[config.mk]
export PLATFORM = asap7
export DESIGN_NAME = pixel_stream_feeder
export DESIGN_NICKNAME = d
export VERILOG_FILES = /design/src/rtl/pixel_stream_feeder_pkg.sv /design/src/rtl/pixel_stream_feeder_sync_fifo.sv /design/src/rtl/pixel_stream_feeder.sv
export SDC_FILE = /design/constraint.sdc
export NUM_CORES = 1
export LEC_CHECK = 0
export BUFFER_PORTS_ARGS = -buffer_cell BUFx2_ASAP7_75t_R
export CAP_MARGIN = 40
export CORE_MARGIN = 1.5
export CORE_UTILIZATION = 30
export CORNER = TC
export CTS_CLUSTER_DIAMETER = 40
export DETAILED_ROUTE_END_ITERATION = 8
export PLACE_DENSITY_LB_ADDON = 0.12
export SLEW_MARGIN = 20
export SYNTH_ARGS = -nofsm -noshare
export SYNTH_HDL_FRONTEND = slang
export SYNTH_SLANG_ARGS = --single-unit
export TNS_END_PERCENT = 10
[constraint.sdc]
# times in ps, capacitances in fF
create_clock -name clk_50 -period 730 [get_ports clk_50]
set_input_delay 109.5 -clock clk_50 [delete_from_list [all_inputs] [get_ports clk_50]]
set_output_delay 109.5 -clock clk_50 [all_outputs]
set_load 5 [all_outputs]
[src/rtl/pixel_stream_feeder_pkg.sv]
// Shared definitions for pixel_stream_feeder: FSM state encoding, command word
// field positions and the default frame size.
package pixel_feeder_pkg;

  typedef enum logic [1:0] {
    IDLE,
    HI,
    LO,
    CLEAR
  } state_t;

  localparam int CMD_CLEAR_BIT = 15;
  localparam int REP_MSB       = 14;
  localparam int REP_LSB       = 12;
  localparam int RGB_MSB       = 11;

  localparam int NPIX_DEFAULT  = 1200;

endpackage

[src/rtl/pixel_stream_feeder_sync_fifo.sv]
// Single-clock FIFO with registered full/empty flags and an occupancy level.
// Pushes while full and pops while empty are ignored.
module sync_fifo
  import pixel_feeder_pkg::*;
#(
  parameter int WIDTH = 16,
  parameter int DEPTH = 16
) (
  input  logic                     clk_50,
  input  logic                     reset,
  input  logic                     push,
  input  logic [WIDTH-1:0]         din,
  input  logic                     pop,
  output logic [WIDTH-1:0]         dout,
  output logic                     full,
  output logic                     empty,
  output logic [$clog2(DEPTH):0]   level
);

  localparam int AW = $clog2(DEPTH);

  logic [WIDTH-1:0] mem [DEPTH];
  logic [AW-1:0]    wr_ptr;
  logic [AW-1:0]    rd_ptr;
  logic [AW:0]      level_next;
  logic             do_push;
  logic             do_pop;

  assign do_push = push && !full;
  assign do_pop  = pop && !empty;
  assign dout    = mem[rd_ptr];

  always_comb begin
    level_next = level;
    if (do_push && !do_pop) begin
      level_next = level + (AW+1)'(1);
    end else if (do_pop && !do_push) begin
      level_next = level - (AW+1)'(1);
    end
  end

  // Storage is not reset; only the pointers and flags define what is valid.
  always_ff @(posedge clk_50) begin
    if (do_push) begin
      mem[wr_ptr] <= din;
    end
  end

  always_ff @(posedge clk_50) begin
    if (reset) begin
      wr_ptr <= '0;
      rd_ptr <= '0;
      level  <= '0;
      full   <= 1'b0;
      empty  <= 1'b1;
    end else begin
      if (do_push) wr_ptr <= wr_ptr + AW'(1);
      if (do_pop)  rd_ptr <= rd_ptr + AW'(1);
      level <= level_next;
      full  <= (level_next == (AW+1)'(DEPTH));
      empty <= (level_next == '0);
    end
  end

endmodule

[src/rtl/pixel_stream_feeder.sv]
// Buffers CPU pixel/command words and replays them as a pulsed pixel stream.
// Optional run-length repeat support is enabled by defining PIXEL_FEEDER_RLE_EN.
module pixel_stream_feeder
  import pixel_feeder_pkg::*;
#(
  parameter int DEPTH = 16,
  parameter int HOLD  = 1,
  parameter int GAP   = 1,
  parameter int NPIX  = NPIX_DEFAULT
) (
  input  logic        clk_50,
  input  logic        reset,
  input  logic        wr_valid,
  output logic        wr_ready,
  input  logic [15:0] wr_data,
  output logic        add_input,
  output logic [11:0] rgb_code,
  output logic        img_reset,
  output logic [10:0] pix_idx,
  output logic        frame_done,
  output logic        busy
);

  localparam int LW    = $clog2(DEPTH) + 1;
  localparam int MAXHG = (HOLD > GAP) ? HOLD : GAP;
  localparam int CW    = $clog2(MAXHG) + 1;

  localparam logic [CW-1:0] HOLD_LOAD = CW'(HOLD - 1);
  localparam logic [CW-1:0] GAP_LOAD  = CW'(GAP - 1);
  localparam logic [10:0]   LAST_IDX  = 11'(NPIX - 1);

  state_t          state;
  logic [CW-1:0]   cnt;
  logic [15:0]     head;
  logic            fifo_full;
  logic            fifo_empty;
  logic [LW-1:0]   fifo_level;
  logic            pop;
  logic            at_last;

`ifdef PIXEL_FEEDER_RLE_EN
  logic [2:0]      rep;
`else
  logic            unused_rep;
  assign unused_rep = ^head[REP_MSB:REP_LSB];
`endif

  assign pop      = (state == IDLE) && !fifo_empty;
  assign wr_ready = !fifo_full;
  assign busy     = (fifo_level != '0) || (state != IDLE);
  assign at_last  = (pix_idx == LAST_IDX);

  sync_fifo #(
    .WIDTH (16),
    .DEPTH (DEPTH)
  ) u_fifo (
    .clk_50 (clk_50),
    .reset  (reset),
    .push   (wr_valid),
    .din    (wr_data),
    .pop    (pop),
    .dout   (head),
    .full   (fifo_full),
    .empty  (fifo_empty),
    .level  (fifo_level)
  );

  // frame_done is loaded one cycle early so it is high during the last LO cycle,
  // the same cycle in which pix_idx wraps.
  always_ff @(posedge clk_50) begin
    if (reset) begin
      state      <= IDLE;
      cnt        <= '0;
      add_input  <= 1'b0;
      rgb_code   <= '0;
      img_reset  <= 1'b0;
      pix_idx    <= '0;
      frame_done <= 1'b0;
`ifdef PIXEL_FEEDER_RLE_EN
      rep        <= '0;
`endif
    end else begin
      frame_done <= 1'b0;
      img_reset  <= 1'b0;
      unique case (state)
        IDLE: begin
          if (!fifo_empty) begin
            if (head[CMD_CLEAR_BIT]) begin
              img_reset <= 1'b1;
              state     <= CLEAR;
            end else begin
              rgb_code  <= head[RGB_MSB:0];
`ifdef PIXEL_FEEDER_RLE_EN
              rep       <= head[REP_MSB:REP_LSB];
`endif
              add_input <= 1'b1;
              cnt       <= HOLD_LOAD;
              state     <= HI;
            end
          end
        end
        HI: begin
          if (cnt == '0) begin
            add_input  <= 1'b0;
            cnt        <= GAP_LOAD;
            frame_done <= (GAP == 1) && at_last;
            state      <= LO;
          end else begin
            cnt <= cnt - CW'(1);
          end
        end
        LO: begin
          if (cnt == '0) begin
            pix_idx <= at_last ? 11'd0 : pix_idx + 11'd1;
`ifdef PIXEL_FEEDER_RLE_EN
            if (rep != 3'd0) begin
              rep       <= rep - 3'd1;
              add_input <= 1'b1;
              cnt       <= HOLD_LOAD;
              state     <= HI;
            end else begin
              state <= IDLE;
            end
`else
            state <= IDLE;
`endif
          end else begin
            cnt        <= cnt - CW'(1);
            frame_done <= (cnt == CW'(1)) && at_last;
          end
        end
        CLEAR: begin
          pix_idx <= '0;
          state   <= IDLE;
        end
        default: state <= IDLE;
      endcase
    end
  end

endmodule
==> results.sh, run 1 <==
export IMPL_status="completed"
export IMPL_endpoint_kind="register"
export IMPL_diodes=0
export IMPL_grt_max_degree=86
export IMPL_cp_buffers_inverters=1
export IMPL_m4_length_microns=180
export IMPL_vias_per_cell=7.27
export IMPL_wl_m2_microns=1780
export IMPL_worst_endpoint_arrival_ps=532
export IMPL_slew_headroom_pct=41.9
export IMPL_ys_warn_count=1
export IMPL_cts_made_buffers=17
export IMPL_drtIter0Drc=194
export IMPL_io_buffers=43
export IMPL_fmax_ghz=2.17
export IMPL_drt_wl_total_microns=3820
export IMPL_power_mw=1.38
export IMPL_core_sq_um=556
export IMPL_timing_hold_ws_ps=49.9
export IMPL_overflow=0
export IMPL_htreeDepth=1
export IMPL_dr_pass1_iters=4
export IMPL_start_util_pct=30.3
export IMPL_hold_viol=0
export IMPL_hp_class="in -> reg"
export IMPL_crit_family="compound AO/OA/AOI/OAI gates"
export IMPL_slowest_delay_ps=113
export IMPL_nets=1336
export IMPL_drc_errors=0
export IMPL_drv_slew=0
export IMPL_p_per_area_nw_per_um2=7710
export IMPL_maxCapViolations=0
export IMPL_gp_congestion=0.529
export IMPL_leakage_nw=167
export IMPL_num_rows=87
export IMPL_die_y_microns=26.7
export IMPL_ioPinCount=47
export IMPL_cts_resized=0
export IMPL_synth_sequential_area_ratio_pct=44.1
export IMPL_cts_tree="built"
export IMPL_period_needed_ps=461
export IMPL_vias=10900
export IMPL_drive_above_1_share_pct=25.8
export IMPL_clock_sinks=255
export IMPL_fin_crit_sh_pct=63.2
export IMPL_tightest_slew_ps=186
export IMPL_ant_nets=0
export IMPL_fp_dieW_microns=26.7
export IMPL_crit_slowest_cell="DFFHQNx3"
export IMPL_postCtsHoldBufs=0
export IMPL_crit_path_start_kind="register"
export IMPL_dieArea_sq_um=713
export IMPL_critPathKind="reg -> reg"
export IMPL_synth_area_sq_um=168
export IMPL_synth_nets=1356
export IMPL_cts_root_buf="BUFx8"
export IMPL_critPathRequiredTime_ps=800
export IMPL_grt_pass1_wl_microns=5620
export IMPL_setup_violations=0
export IMPL_grt_use_total_pct=6.33
export IMPL_synthCells=1337
export IMPL_ys_types=33
export IMPL_area_growth_pct=6.03
export IMPL_dp_hpwl_microns=2240
export IMPL_syn_avg_cell_area_sq_um=0.126
export IMPL_path_max_fanout=39
export IMPL_fin_skew_ps=9.97
export IMPL_wl_per_cell_microns=2.54
export IMPL_rsz0062_at_grt="false"
export IMPL_synth_seq_cells=255
export IMPL_wl_m3_microns=1810
export IMPL_grt_pass1_vias=9488
export IMPL_cts_path_max_buffers=3
export IMPL_clk_pin_slew_ps=17
export IMPL_worstSkewPairLatency_ps=90
export IMPL_ir_drop_uv=2260
export IMPL_fin_tns_setup_ps=0
export IMPL_postCtsSetupRepairBufs=0
export IMPL_path_cells="INVx2, OA211x2, OA33x2, AND2x2, NOR2x1, AO21x1"
==> report_power, final <==
part / switching, mW / leakage [nW] / total [mW] / internal (mW)
logic: 0.196 / 100 / 0.418 / 0.222
clock network: 0.157 / 10.4 / 0.343 / 0.187
registers: 0.0650 / 56.0 / 0.617 / 0.552
total: 0.417 / 167 / 1.38 / 0.960
==> routing by layer <==
metal	GRT usage [%]	share of wire [%]
M2	15.8	47
M3	12.8	47
M4	1.30	4.7
M5	0.740	1.4
M6	0	0
M7	0	0
==> layout make-up <==
cell class,count,area [sq um]
fillers,2590,377
multi-input cells,836,80.2
flip-flops and latches,255,74.4
clock buffers,27,6.49
inverters,146,6.40
repair buffers,61,5.47
well taps,174,5.07
clock inverters,3,0.627
==> stage by stage <==
stage	area (sq um)	instances	setup slack, ps	utilization (%)
global route	179	1502	257	32.2
detailed placement	170	1465	264	30.7
global placement	170	1463	263	30.6
finish	179	1502	269	32.2
floorplan	168	1337	412	-
CTS	177	1495	278	31.9
==> kinds of logic (layout without fill, tap and decap cells) <==
kind of cell / after synthesis / in the layout / share of synthesized area [%]
compound gates: 371 / 371 / 22.6
xor+xnor: 9 / 9 / 0.865
buf+inv: 246 / 237 / 8.28
flops: 255 / 255 / 44.1
simple gates: 456 / 456 / 24.1
==> registers in the layout, summed over array words and instances (netlist names), named ones only <==
signal         count
state              2
u_fifo.full        1
u_fifo.rd_ptr      4
u_fifo.wr_ptr      4
u_fifo.mem       208
frame_done         1
img_reset          1
pix_idx           11
rgb_code          12
u_fifo.empty       1
u_fifo.level       5
add_input          1
==> cells in the final DEF, fill, tap and decap left out, drive strengths merged <==
| cell type | netlist | layout |
|---|---|---|
| AO21 | 155 | 155 |
| AOI21 | 3 | 3 |
| OR2 | 7 | 7 |
| OAI21 | 3 | 3 |
| AO22 | 1 | 1 |
| OA33 | 14 | 14 |
| OR5 | 5 | 5 |
| AND3 | 49 | 49 |
| XNOR2 | 7 | 7 |
| AND2 | 22 | 22 |
| OA211 | 104 | 104 |
| DFFHQN | 255 | 255 |
| INV | 146 | 148 |
| XOR2 | 2 | 2 |
| AND4 | 14 | 14 |
| OA21 | 88 | 88 |
| AND5 | 3 | 3 |
| NAND3 | 1 | 1 |
| OR4 | 5 | 5 |
| NOR2 | 126 | 126 |
| CKINVDC | 0 | 1 |
| BUF | 100 | 88 |
| OR3 | 30 | 30 |
| AOI211 | 2 | 2 |
| OA22 | 1 | 1 |
| NAND2 | 194 | 194 |
==> final timing paths <==
path / start / depth (start not counted) / endpoint / slack (ps)
worst max register to register: register / 6 / rgb_code[6]$_SDFFE_PP0P_ / 269
worst max-delay path: register / 6 / rgb_code[6]$_SDFFE_PP0P_ / 269
worst min register to register: u_fifo.mem[5][5]$_DFFE_PP_ / 2 / u_fifo.mem[5][5]$_DFFE_PP_ / 65
worst min-delay path: reset / 2 / u_fifo.level[1]$_SDFF_PP0_ / 50
==> Yosys cell counts <==
library cell  count  area [sq um]
BUFx2            86          6.27
OR4x1             4         0.408
OR2x2             7         0.612
OA211x2         104          12.1
INVx2             1        0.0583
XNOR2x2           6         0.962
XNOR2x1           1         0.175
OA22x2            1         0.146
AND2x4            1         0.146
AO21x1          155          13.6
AND4x1           14          1.43
AND3x1           48          4.20
AOI211x1          2         0.350
AO22x1            1         0.131
DFFHQNx1        255          74.4
BUFx6f            1         0.146
OAI21x1           3         0.350
AOI21x1           3         0.350
OA33x2           14          2.04
INVx1           145          6.34
AND3x2            1         0.102
OR4x2             1         0.117
NOR2x2            2         0.292
XOR2x2            2         0.321
NAND2x1         194          17.0
OR5x1             5         0.583
AND5x1            3         0.350
BUFx3            13          1.14
NOR2x1          124          10.8
OR3x1            30          2.62
NAND3x1           1         0.160
OA21x2           88          8.98
AND2x2           21          1.84
No activity file was read; power rests on OpenSTA's default activity.
==> inputs of run 2 (changes only) <==
clock period = 470 ps   (was 730 ps; I/O delays follow)
==> results.sh, run 2 (synthesis results as in run 1) <==
export IMPL_final_common_cell="DFFHQNx1"
export IMPL_ioPinCount=47
export IMPL_clock_sinks=255
export IMPL_status="completed"
export IMPL_fin_skew_ps=8.59
export IMPL_drt_wl_total_microns=3820
export IMPL_slew_headroom_pct=52.6
export IMPL_diodes=0
export IMPL_num_rows=87
export IMPL_core_sq_um=556
export IMPL_worstSkewPairLatency_ps=89
export IMPL_clk_pin_slew_ps=16
export IMPL_p_per_area_nw_per_um2=11900
export IMPL_cts_made_buffers=17
export IMPL_hp_class="in -> reg"
export IMPL_grt_pass1_wl_microns=5640
export IMPL_fin_crit_sh_pct=79.0
export IMPL_grt_use_total_pct=6.36
export IMPL_wl_per_cell_microns=2.54
export IMPL_drc_errors=0
export IMPL_leakage_nw=165
export IMPL_period_needed_ps=372
export IMPL_start_util_pct=30.3
export IMPL_rsz0062_at_grt="false"
export IMPL_largest_reg_flops=208
export IMPL_path_max_fanout=40
export IMPL_worst_endpoint_arrival_ps=446
export IMPL_grt_max_degree=76
export IMPL_grt_pass1_vias=9677
export IMPL_htreeDepth=1
export IMPL_hold_viol=0
export IMPL_vias=10900
export IMPL_vias_per_cell=7.22
export IMPL_postLayoutCellArea_sq_um=178
export IMPL_utilization_pct=32.0
export IMPL_overflow=0
export IMPL_postCtsHoldBufs=0
export IMPL_dr_pass1_iters=4
export IMPL_fmax_ghz=2.69
export IMPL_critPathRequiredTime_ps=544
export IMPL_dp_hpwl_microns=2320
export IMPL_die_y_microns=26.7
export IMPL_tightest_slew_ps=152
export IMPL_setup_violations=0
export IMPL_fillers=2564
export IMPL_top_register="u_fifo.mem"
export IMPL_layout_common_cells="DFFHQNx1 (253), NAND2x1 (194), AO21x1 (155), INVx1 (145), NOR2x1 (124)"
export IMPL_fin_tns_setup_ps=0
export IMPL_cts_root_buf="BUFx8"
export IMPL_cts_tree="built"
export IMPL_postCtsSetupRepairBufs=0
export IMPL_io_buffers=43
export IMPL_nets=1340
export IMPL_gp_congestion=0.530
export IMPL_cts_path_max_buffers=3
export IMPL_maxCapViolations=0
export IMPL_ir_drop_uv=3670
export IMPL_fp_dieW_microns=26.7
export IMPL_endpoint_kind="register"
export IMPL_placed_area_sq_um=171
export IMPL_reg_largest_list="u_fifo.mem (208), rgb_code (12), pix_idx (11)"
export IMPL_drive_above_1_share_pct=25.8
export IMPL_drv_slew=0
export IMPL_area_growth_pct=5.61
export IMPL_critPathKind="reg -> reg"
export IMPL_dieArea_sq_um=713
export IMPL_ant_nets=0
export IMPL_setup_slack_ps=98.5
export IMPL_post_place_ws_ps=94.8
export IMPL_crit_path_start_kind="register"
export IMPL_cts_resized=0
export IMPL_drtIter0Drc=239
==> run 2: path summary, 6_finish.rpt <==
kind,startpoint,to,slack (ps),cells after the start
worst max-delay path,register,rgb_code[8]$_SDFFE_PP0P_,98,7
worst max register to register,register,rgb_code[8]$_SDFFE_PP0P_,98,7
worst min-delay path,reset,pix_idx[5]$_SDFFE_PP0P_,11,2
worst min register to register,u_fifo.mem[14][10]$_DFFE_PP_,u_fifo.mem[14][10]$_DFFE_PP_,65,2
==> run 2: layout make-up <==
class	count	area [sq um]	area share (%)
Multi-Input combinational cell	836	80.2	45.1
Sequential cell	255	74.4	41.8
Inverter	146	6.40	3.60
Clock buffer	25	6.08	3.42
Timing Repair Buffer	65	5.29	2.97
Tap cell	174	5.07	2.85
Clock inverter	2	0.496	0.279
==> run 2: critical path, stage by stage (launching register included) <==
cell and delay [ps]:
DFFHQNx3 122, BUFx3 69, BUFx3 41, NAND2x1 12, OA211x2 27, OR3x1 19
AND4x1 31, AO21x1 20
==> run 2: routing by layer <==
layer / wire [microns] / track usage (%)
M2: 1830 / 16.2
M3: 1760 / 12.5
M4: 153 / 1.28
M5: 70 / 0.876
M6: 0 / 0
M7: 0 / 0
==> run 2: where the power goes <==
group	internal, mW	switching (mW)	total [mW]
sequential	0.858	0.105	0.963
clock	0.271	0.237	0.507
combinational	0.343	0.301	0.644
total	1.47	0.643	2.11
==> run 2: metrics by stage <==
stage	hold WS (ps)	power, mW	instances
floorplan	63.6	1.55	1337
global route	7.38	2.19	1503
global placement	65.3	1.63	1476
detailed placement	65.3	1.63	1476
CTS	8.21	2.13	1503
finish	10.7	2.11	1503
==> inputs of run 3 (changes only) <==
ABC_AREA = 1   (was default)
clock period = 320 ps   (was 470 ps; I/O delays follow)
==> results.sh, run 3 <==
export IMPL_status="completed"
export IMPL_cts_path_max_buffers=3
export IMPL_period_needed_ps=309
export IMPL_p_sw_share_pct=36.2
export IMPL_post_place_ws_ps=14.9
export IMPL_grt_max_degree=33
export IMPL_p_per_area_nw_per_um2=19000
export IMPL_rsz0062_at_grt="false"
export IMPL_synth_area_sq_um=182
export IMPL_vias_per_cell=7.16
export IMPL_drt_wl_total_microns=4200
export IMPL_m4_length_microns=200
export IMPL_num_rows=90
export IMPL_critPathRequiredTime_ps=391
export IMPL_gp_congestion=0.535
export IMPL_synth_area_leaders="DFFHQNx1 (41%), AO21x1 (13%), NOR2x1 (12%)"
export IMPL_final_common_cell="AO21x1"
export IMPL_fmax_ghz=3.24
export IMPL_p_switching_mw=1.33
export IMPL_grt_pass1_vias=10500
export IMPL_dieArea_sq_um=762
export IMPL_synthXorXnorAreaFrac_pct=0.177
export IMPL_fin_skew_ps=8.96
export IMPL_area_growth_pct=6.63
export IMPL_maxCapViolations=0
export IMPL_dp_cells=1546
export IMPL_drive_above_1_share_pct=17.0
export IMPL_fillers=2809
export IMPL_setup_slack_ps=11.1
export IMPL_synthArstFlopShare_pct=0
export IMPL_diodes=0
export IMPL_endpoint_kind="register"
export IMPL_ant_nets=0
export IMPL_worstHoldEndpoint="u_fifo.mem[6][8]$_DFFE_PP_"
export IMPL_seqCellArea_sq_um=74.5
export IMPL_wl_m2_microns=1930
export IMPL_fin_tns_setup_ps=0
export IMPL_io_buffers=43
export IMPL_setup_violations=0
export IMPL_clock_sinks=255
export IMPL_drc_errors=0
export IMPL_cts_tree="built"
export IMPL_synth_comb_area_leader="compound AO/OA/AOI/OAI gates"
export IMPL_ioPinCount=47
export IMPL_syn_avg_cell_area_sq_um=0.131
export IMPL_worstSkewPairLatency_ps=89
export IMPL_power_mw=3.68
export IMPL_timing_hold_ws_ps=6.36
export IMPL_finalNonFillerCells=1585
export IMPL_ys_flop_type="DFFHQNx1"
export IMPL_hp_class="in -> reg"
export IMPL_ys_types=33
export IMPL_p_comb_share_pct=39.0
export IMPL_wl_per_cell_microns=2.65
export IMPL_synthTopCellsByCount="AO21x1 (266), DFFHQNx1 (255), NOR2x1 (249)"
export IMPL_worst_endpoint_arrival_ps=380
export IMPL_ir_drop_uv=4910
export IMPL_reg2reg_slack_ps=11
export IMPL_clk_pin_slew_ps=17
export IMPL_slew_headroom_pct=72.5
export IMPL_fp_dieW_microns=27.6
export IMPL_p_seq_share_pct=37.4
export IMPL_critPathKind="reg -> reg"
export IMPL_cts_made_buffers=17
export IMPL_grt_use_total_pct=6.57
export IMPL_leakage_nw=179
export IMPL_crit_path_start_kind="register"
export IMPL_min_from="wr_data[8]"
export IMPL_synth_nets=1407
export IMPL_synth_top_cell_area_share_pct=40.9
export IMPL_synthSimpleGateAreaFrac_pct=23.3
export IMPL_core_sq_um=597
export IMPL_dp_hpwl_microns=2520
export IMPL_synthCells=1388
export IMPL_hold_viol=0
export IMPL_internal_power_mw=2.35
export IMPL_nets=1413
export IMPL_htreeDepth=1
export IMPL_start_util_pct=30.4
export IMPL_vias=11400
export IMPL_synth_sequential_area_ratio_pct=40.9
export IMPL_wl_m3_microns=2010
export IMPL_fin_crit_sh_pct=96.5
export IMPL_drtIter0Drc=216
export IMPL_multi_input_area_sq_um=93.0
export IMPL_die_y_microns=27.6
export IMPL_postLayoutCellArea_sq_um=194
export IMPL_r2r_end="rgb_code[2]$_SDFFE_PP0P_"
export IMPL_ys_warn_count=1
export IMPL_holdPathStages=2
export IMPL_synth_compound_area_share_pct=27.7
export IMPL_layout_common_cells="AO21x1 (266), NOR2x1 (249), DFFHQNx1 (248), AOI21x1 (145), NAND2x1 (83)"
export IMPL_synth_seq_cells=255
export IMPL_grt_pass1_wl_microns=6250
export IMPL_tightest_slew_ps=88.1
export IMPL_drv_slew=0
export IMPL_cts_root_buf="BUFx8"
export IMPL_synthMostInstantiatedCell="AO21x1"
export IMPL_yosysTopAreaCell="DFFHQNx1"
export IMPL_reg_largest_list="u_fifo.mem (208), rgb_code (12), pix_idx (11)"
export IMPL_placed_area_sq_um=185
export IMPL_utilization_pct=32.4
export IMPL_ff2ff_path_depth=9
export IMPL_yosys_area_share_adder_pct=0
export IMPL_top_register="u_fifo.mem"
export IMPL_pwr_share_clk_pct=23.6
export IMPL_overflow=0
export IMPL_path_max_fanout=22
export IMPL_dr_pass1_iters=4
export IMPL_largest_reg_flops=208
run 3: cell families after synthesis:
group,after synthesis
buffers and inverters,177
xor gates and xnor gates,2
DFF,255
and+or+nand+nor,455
AOI/OAI and AO/OA,499
run 3: what timing repair did:
item	in CTS	in global routing
hold endpoints to repair	5	0
setup buffers	4	1
setup endpoints to repair	1	4
resized for setup	4	4
gates cloned	0	1
hold buffers	3	0
run 3: per-layer routing:
metal	global-route usage, %	share of wire, %	vias to the layer above
M7	0	0	-
M6	0	0	0
M5	0.903	1.5	2
M4	1.36	4.8	49
M3	13.5	48	306
M2	16.0	46	6435
M1	-	-	4561
run 3: power by group through the flow:
stage,Combinational [mW],Sequential [mW],Clock [mW]
CTS,1.43,1.38,0.888
detailed placement,1.41,1.42,0
floorplan,1.27,1.39,0
finish,1.43,1.38,0.869
global route,1.51,1.39,0.913
global placement,1.41,1.42,0
run 3: how the worst max path moves through the flow:
stage	cells after the start	slack, ps	endpoint	start
finish	9	11	rgb_code[2]$_SDFFE_PP0P_	register
CTS	3	0.7	busy	state[0]$_SDFFE_PP0P_
global route	4	0.6	busy	state[1]$_SDFFE_PP0P_
floorplan	8	34	u_fifo.mem[13][10]$_DFFE_PP_	u_fifo.full$_SDFF_PP0_
detailed placement	9	15	rgb_code[8]$_SDFFE_PP0P_	register
global placement	9	14	rgb_code[8]$_SDFFE_PP0P_	register
run 3: critical path: stages, from the launching register on:
cell and delay (ps):
DFFHQNx3 82, BUFx6f 36, BUFx4 48, NAND2x1 17, AOI21x1 15, OAI21x1 13, AOI21x1 13, NOR2x1 28
OAI21x1 19, NOR2x2 12
run 3: final cells by class:
type                       count  area share [%]
inverter                      65            1.56
timing repair buffer          99            5.13
clock inverter                 4           0.346
tap                          180            2.71
sequential                   255            38.4
clock buffer                  26            3.82
multi-input combinational    956            48.0
